$ cat config.mk
export PLATFORM = asap7
export DESIGN_NAME = reset_sequencer
export DESIGN_NICKNAME = d
export VERILOG_FILES = /design/src/rtl/reset_seq_pkg.sv /design/src/rtl/rr_arbiter.sv /design/src/rtl/reset_sequencer.sv
export SDC_FILE = /design/constraint.sdc
export NUM_CORES = 1
export LEC_CHECK = 0
export ABC_AREA = 1
export BUFFER_PORTS_ARGS = -buffer_cell BUFx4_ASAP7_75t_R
export CAP_MARGIN = 20
export CORE_ASPECT_RATIO = 1.25
export CORE_MARGIN = 0.5
export CORE_UTILIZATION = 49
export CORNER = BC
export CTS_CLUSTER_DIAMETER = 5
export CTS_CLUSTER_SIZE = 28
export DETAILED_ROUTE_END_ITERATION = 12
export HOLD_SLACK_MARGIN = 15.0
export PLACE_DENSITY = 0.69
export SKIP_CTS_REPAIR_TIMING = 1
export SYNTH_ARGS = -nofsm -noshare
export SYNTH_HDL_FRONTEND = slang
export SYNTH_SLANG_ARGS = --single-unit
export TNS_END_PERCENT = 1
$ cat constraint.sdc
# times in ps, capacitances in fF
create_clock -name clk -period 260 [get_ports clk]
set_clock_uncertainty 10 [all_clocks]
set_input_delay 13 -clock clk [delete_from_list [all_inputs] [get_ports clk]]
set_output_delay 13 -clock clk [all_outputs]
set_load 5 [all_outputs]
$ cat src/rtl/reset_seq_pkg.sv
// Shared constants for the reset sequencer: state codes (also used as the
// state_dbg encoding), default parameter values and small helpers.
package reset_seq_pkg;

    // Default parameter values
    localparam int DEF_STAGE_DELAY   = 15;
    localparam int DEF_READY_TIMEOUT = 65535;
    localparam int DEF_DRAIN_TIMEOUT = 1023;
    localparam int DEF_NUM_REQ       = 2;

    // State codes, reported unchanged on state_dbg
    localparam logic [2:0] ST_HOLD     = 3'd0;
    localparam logic [2:0] ST_MEM_WAIT = 3'd1;
    localparam logic [2:0] ST_DMA_REL  = 3'd2;
    localparam logic [2:0] ST_RUN      = 3'd3;
    localparam logic [2:0] ST_DRAIN    = 3'd4;
    localparam logic [2:0] ST_SOFT     = 3'd5;

    // The three domain resets, grouped so they are produced together
    typedef struct packed {
        logic mem;
        logic dma;
        logic bus;
    } domain_rst_t;

    // Domain reset levels that belong to each state
    function automatic domain_rst_t domain_resets(input logic [2:0] st);
        domain_rst_t r;
        r.mem = 1'b1;
        r.dma = 1'b1;
        r.bus = 1'b1;
        case (st)
            ST_MEM_WAIT: begin r.mem = 1'b0; r.dma = 1'b1; r.bus = 1'b1; end
            ST_DMA_REL:  begin r.mem = 1'b0; r.dma = 1'b0; r.bus = 1'b1; end
            ST_RUN:      begin r.mem = 1'b0; r.dma = 1'b0; r.bus = 1'b0; end
            ST_DRAIN:    begin r.mem = 1'b0; r.dma = 1'b0; r.bus = 1'b1; end
            ST_SOFT:     begin r.mem = 1'b0; r.dma = 1'b1; r.bus = 1'b1; end
            default:     begin r.mem = 1'b1; r.dma = 1'b1; r.bus = 1'b1; end
        endcase
        return r;
    endfunction

    // Counter width: ceil(log2) of the longest wait, at least one bit.
    // The counter only ever has to reach (wait - 1), which always fits.
    function automatic int cnt_width(input int a, input int b, input int c);
        int m;
        m = a;
        if (b > m) m = b;
        if (c > m) m = c;
        return (m > 1) ? $clog2(m) : 1;
    endfunction

    // Width of a requester index / round-robin pointer
    function automatic int ptr_width(input int n);
        return (n > 1) ? $clog2(n) : 1;
    endfunction

endpackage

$ cat src/rtl/rr_arbiter.sv
// Combinational round-robin arbiter: picks the first requester at or after
// the pointer position, wrapping modulo NUM_REQ. Grant is one-hot, or zero
// when nothing is requested.
module rr_arbiter
    import reset_seq_pkg::*;
#(
    parameter int NUM_REQ = DEF_NUM_REQ
) (
    input  logic [NUM_REQ-1:0]             req,
    input  logic [ptr_width(NUM_REQ)-1:0]  ptr,
    output logic [NUM_REQ-1:0]             grant
);

    logic [2*NUM_REQ-1:0] req_dbl;
    logic [NUM_REQ-1:0]   req_rot;
    logic [NUM_REQ-1:0]   first_rot;
    logic [2*NUM_REQ-1:0] grant_dbl;

    // Rotate the request vector so the pointer position becomes bit 0
    assign req_dbl = {req, req};
    assign req_rot = req_dbl[ptr +: NUM_REQ];

    // Lowest set bit of the rotated vector is the winner
    assign first_rot = req_rot & (~req_rot + NUM_REQ'(1));

    // Rotate the winner back into the original requester numbering
    assign grant_dbl = {{NUM_REQ{1'b0}}, first_rot} << ptr;
    assign grant     = grant_dbl[NUM_REQ-1:0] | grant_dbl[2*NUM_REQ-1:NUM_REQ];

endmodule

$ cat src/rtl/reset_sequencer.sv
// Staged reset sequencer: releases memory, DMA and bus domains in order after
// a system reset, and performs arbitrated soft resets of the DMA/bus domains
// while keeping SDRAM out of reset so its contents survive.
module reset_sequencer
    import reset_seq_pkg::*;
#(
    parameter int STAGE_DELAY   = DEF_STAGE_DELAY,
    parameter int READY_TIMEOUT = DEF_READY_TIMEOUT,
    parameter int DRAIN_TIMEOUT = DEF_DRAIN_TIMEOUT,
    parameter int NUM_REQ       = DEF_NUM_REQ
) (
    input  logic               clk,
    input  logic               reset_n,
    input  logic               sys_reset,
    input  logic [NUM_REQ-1:0] soft_req,
    input  logic               mem_ready,
    input  logic               dma_idle,
    output logic               mem_reset,
    output logic               dma_reset,
    output logic               bus_reset,
    output logic [NUM_REQ-1:0] soft_ack,
    output logic               timeout_err,
    output logic [2:0]         state_dbg
);

    localparam int CNT_W = cnt_width(STAGE_DELAY, READY_TIMEOUT, DRAIN_TIMEOUT);
    localparam int PTR_W = ptr_width(NUM_REQ);

    // Terminal counts: the counter starts at 0 on state entry, so a wait of
    // N cycles ends when the counter shows N-1.
    localparam logic [CNT_W-1:0] STAGE_LAST = CNT_W'(STAGE_DELAY - 1);
    localparam logic [CNT_W-1:0] READY_LAST = CNT_W'(READY_TIMEOUT - 1);
    localparam logic [CNT_W-1:0] DRAIN_LAST = CNT_W'(DRAIN_TIMEOUT - 1);

    logic [2:0]         state_reg, state_next;
    logic [CNT_W-1:0]   cnt_reg, cnt_next;
    logic [PTR_W-1:0]   ptr_reg, ptr_next;
    logic [NUM_REQ-1:0] grant_reg, grant_next;
    logic [NUM_REQ-1:0] ack_reg, ack_next;
    logic               err_reg, err_next;
    domain_rst_t        rst_reg, rst_next;

    logic [NUM_REQ-1:0] arb_grant;
    logic [PTR_W-1:0]   arb_ptr_next;
    logic [PTR_W-1:0]   ptr_terms [NUM_REQ];

    rr_arbiter #(
        .NUM_REQ (NUM_REQ)
    ) u_rr_arbiter (
        .req   (soft_req),
        .ptr   (ptr_reg),
        .grant (arb_grant)
    );

    // Pointer after a grant is the index just past the winner (mod NUM_REQ)
    for (genvar gi = 0; gi < NUM_REQ; gi++) begin : g_ptr_terms
        assign ptr_terms[gi] = arb_grant[gi] ? PTR_W'((gi + 1) % NUM_REQ) : '0;
    end

    // Collapse the one-hot pointer candidates into the next pointer value
    always_comb begin
        arb_ptr_next = '0;
        for (int i = 0; i < NUM_REQ; i++) begin
            arb_ptr_next = arb_ptr_next | ptr_terms[i];
        end
    end

    // Next-state, counter, grant, acknowledge and timeout logic
    always_comb begin
        state_next = state_reg;
        cnt_next   = cnt_reg + CNT_W'(1);
        ptr_next   = ptr_reg;
        grant_next = grant_reg;
        ack_next   = '0;
        err_next   = err_reg;

        if (sys_reset) begin
            // System reset wins over everything; a pending grant is abandoned
            state_next = ST_HOLD;
            grant_next = '0;
        end else begin
            case (state_reg)
                ST_HOLD: begin
                    state_next = ST_MEM_WAIT;
                end
                ST_MEM_WAIT: begin
                    if (mem_ready) begin
                        state_next = ST_DMA_REL;
                    end else if (cnt_reg == READY_LAST) begin
                        err_next   = 1'b1;
                        state_next = ST_DMA_REL;
                    end
                end
                ST_DMA_REL: begin
                    if (cnt_reg == STAGE_LAST) begin
                        state_next = ST_RUN;
                    end
                end
                ST_RUN: begin
                    if (|soft_req) begin
                        state_next = ST_DRAIN;
                        grant_next = arb_grant;
                        ptr_next   = arb_ptr_next;
                    end
                end
                ST_DRAIN: begin
                    if (dma_idle) begin
                        state_next = ST_SOFT;
                    end else if (cnt_reg == DRAIN_LAST) begin
                        err_next   = 1'b1;
                        state_next = ST_SOFT;
                    end
                end
                ST_SOFT: begin
                    if (cnt_reg == STAGE_LAST) begin
                        ack_next   = grant_reg;
                        grant_next = '0;
                        state_next = ST_DMA_REL;
                    end
                end
                default: begin
                    state_next = ST_HOLD;
                end
            endcase
        end

        // Every state entry starts the count at zero; HOLD and RUN have no
        // timed exit, so the counter is parked there instead of wrapping.
        if ((state_next != state_reg) || (state_reg == ST_HOLD) || (state_reg == ST_RUN)) begin
            cnt_next = '0;
        end

        rst_next = domain_resets(state_next);
    end

    // State and output registers; reset_n forces the safe state immediately
    always_ff @(posedge clk or negedge reset_n) begin
        if (!reset_n) begin
            state_reg <= ST_HOLD;
            cnt_reg   <= '0;
            ptr_reg   <= '0;
            grant_reg <= '0;
            ack_reg   <= '0;
            err_reg   <= 1'b0;
            rst_reg   <= '1;
        end else begin
            state_reg <= state_next;
            cnt_reg   <= cnt_next;
            ptr_reg   <= ptr_next;
            grant_reg <= grant_next;
            ack_reg   <= ack_next;
            err_reg   <= err_next;
            rst_reg   <= rst_next;
        end
    end

    assign mem_reset   = rst_reg.mem;
    assign dma_reset   = rst_reg.dma;
    assign bus_reset   = rst_reg.bus;
    assign soft_ack    = ack_reg;
    assign timeout_err = err_reg;
    assign state_dbg   = state_reg;

endmodule
==> impl_metrics.py <==
metrics = {
    "layout": {
        "multiInputGateArea_um2": 16.77,
        "num_antenna_cells": 0,
        "register_area_um2": 10.61,
        "drive_above_1_share": 0.3793,
        "fillers": 319,
        "largest_reg_flops": 16,
        "final_nets": 270,
        "area_growth_pct": 20.53,
    },
    "routing": {
        "wl_um": 450,
        "postRouteAntennaNets": 0,
        "drt_iter0_markers": 22,
        "wl_per_cell_um": 1.385,
        "firstDrtPassIters": 2,
        "vias_per_cell": 5.314,
        "drc": 0,
        "vias": 1727,
    },
    "hold_path": {
        "hold_path.class": "input pin to flip-flop",
        "holdCritStartpoint": "dma_idle",
        "holdPathEnd": "bus_reset",
        "hold_depth": 5,
    },
    "sta": {
        "layout_min_cycle_time_ps": 250.3,
        "final-hold-violation-count": 0,
        "fin_ws_ps": 9.679,
        "tightest_slew_ps": 94.40,
        "fmaxAchievable_mhz": 3995,
        "setup_viol": 0,
        "post-route-period-util": 0.9628,
        "maxSlewViolCount": 0,
        "setup_tns_ps": 0,
        "relSlewSlack": 0.7050,
        "grt_setup_unrepaired": "no",
    },
    "pwr": {
        "p_int_w": 0.0001997,
        "power.share.sequential": 0.328,
        "p_per_area_nw_per_um2": 10690,
        "total_switching_power_w": 0.0001848,
        "combPwrFrac": 0.509,
        "clock_power_share": 0.163,
        "power_leakage_nw": 17.77,
        "ir_drop_v": 0.003298,
        "switching_share": 0.4806,
    },
    "synth": {
        "synthDistinctLibCells": 32,
        "synth_compound_area_frac": 0.09384,
        "async_reset_ff_frac": 1.000,
        "synth-xor-area-share": 0.06989,
        "synth_comb_area_leader": "simple AND/OR/NAND/NOR gates",
        "yosys_most_used_dff": "DFFASRHQNx1",
        "synth_cells": 195,
        "synth-seq-area-share": 0.3558,
        "ys_ff_latch": 28,
        "yosys_warnings": 1,
        "syn_avg_cell_area_um2": 0.1530,
        "synth_area_um2": 29.83,
        "synth-simple-area-share": 0.3983,
        "synthAdderAreaFrac": 0,
    },
    "placement": {
        "io_buffers": 15,
        "detailedPlace.worstSlack_ps": 12.76,
        "gp_congestion": 0.5013,
        "dp_hpwl_um": 360.6,
    },
    "cts": {
        "cts_root_buffer": "BUFx2",
        "clkSinkCount": 28,
        "clockBufferDepth": 2,
        "clk_latency_ps": 38,
        "cts_made_buffers": 3,
        "path_clk_slew_ps": 34,
        "cts_max_level": 1,
        "tritoncts": "done",
    },
    "global_routing": {
        "grt_max_degree": 29,
        "grt_usage": 0.07669,
        "grt_pass1_vias": 1632,
        "grt_pass1_wl_um": 730,
        "grt_overflow_total": 0,
    },
    "worst_setup_path": {
        "r2r_cells": 10,
        "cp.arrival_ps": 265,
        "crit-reg2reg-launch": "cnt_reg[4]",
        "rrSetupSlack_ps": 10,
        "crit_type": "flip-flop to flip-flop",
        "worst_setup_path_end_kind": "flip-flop",
        "path_max_fanout": 5,
        "crit_required_ps": 275,
        "start_kind": "flip-flop",
        "reg2reg_to": "cnt_reg[3]",
    },
    "status": {
        "outcome": "finished clean",
    },
    "floorplan": {
        "rows": 32,
        "fp.dieH_um": 9.723,
        "dieArea_um2": 77.57,
        "io_pins": 16,
        "die_w_um": 7.978,
        "core_um2": 59.72,
        "initial_utilization": 0.4995,
    },
    "run": {
        "drv_cap": 0,
    },
}
==> critical path: stages (launching register included) <==
cell	delay, ps
DFFASRHQNx1	60
NOR2x1	23
NAND2x2	17
NOR2x2	14
AOI21x1	13
NAND2x1	10
AOI21x1	14
OAI21x1	12
XOR2x2	27
BUFx3	24
NOR3x1	10
==> layout by cell type, fill, tap and decap left out, drive strengths merged <==
master,instances
BUF,42
INV,33
DFFASRHQN,28
TIEHI,28
NOR2,25
NAND2,25
NOR3,17
XOR2,9
AO21,8
AND3,8
OAI21,7
AOI21,6
AND2,6
XNOR2,4
NAND3,3
OR2,3
OR4,2
OA21,2
AO22,2
OR3,1
OR5,1
OA211,1
==> layout make-up <==
class                           count  area share
Clock buffer                        3    0.006083
Inverter                           33     0.04826
Multi-Input combinational cell    130      0.4663
Sequential cell                    28      0.2952
Tap cell                           64     0.05191
Tie cell                           28     0.03406
Timing Repair Buffer               39     0.09813
==> kinds of logic after synthesis <==
| kind of cell | count (synthesis) |
|---|---|
| AOI/OAI and AO/OA | 26 |
| and+or+nand+nor | 91 |
| DFF | 28 |
| xor gates and xnor gates | 13 |
| buffers and inverters | 36 |
| other | 1 |
==> metal layers <==
metal	share of wire	routed length [µm]	vias up	track usage
M3	0.59	265	53	0.1809
M6	0	0	0	0
M4	0.047	21	10	0.007374
M7	0	0	-	0
M2	0.34	154	957	0.1547
M5	0.018	8	0	0.02225
M1	-	-	707	-
==> synthesized netlist by cell type, types with 5 or more instances <==
cell,count,share of area
AND3x1,7,0.021
AO21x1,8,0.023
AOI21x1,6,0.023
DFFASRHQNx1,28,0.36
INVx1,27,0.040
NAND2x1,16,0.047
NAND2x2,9,0.044
NOR2x1,20,0.059
NOR2x2,5,0.024
NOR3x1,7,0.038
NOR3x2,10,0.098
OAI21x1,7,0.027
XOR2x2,9,0.048
==> power groups by stage <==
stage                     registers, W  logic (W)  clock network [W]
final                         0.000126   0.000196          0.0000627
after global routing          0.000127   0.000204          0.0000667
after CTS                     0.000126   0.000190          0.0000637
after detailed placement      0.000129   0.000189                  0
after global placement        0.000129   0.000189                  0
after floorplan               0.000129   0.000166                  0
==> per-stage QoR <==
stage / hold WS (ps) / utilization / instance area (µm²) / total power (W) / std cells
floorplan: -22.79 / - / 31.01 / 0.0002948 / 222
global placement: 13.38 / 0.5786 / 34.55 / 0.0003184 / 306
detailed placement: 13.33 / 0.5786 / 34.55 / 0.0003182 / 306
CTS: -31.06 / 0.5823 / 34.77 / 0.0003792 / 309
global route: 16.38 / 0.6021 / 35.95 / 0.0003974 / 325
finish: 15.64 / 0.6021 / 35.95 / 0.0003845 / 325
==> how the worst max path moves through the flow <==
stage / start / end / slack, ps / depth (start not counted)
after floorplan: state_dbg[1] / cnt_reg[10] / 7 / 11
after global placement: cnt_reg[6] / cnt_reg[3] / 15 / 10
after detailed placement: cnt_reg[6] / cnt_reg[15] / 13 / 10
after CTS: cnt_reg[6] / cnt_reg[3] / 9 / 10
after global routing: cnt_reg[4] / cnt_reg[3] / 1 / 10
final: cnt_reg[4] / cnt_reg[3] / 10 / 10
(Power assumes the default switching activity.)
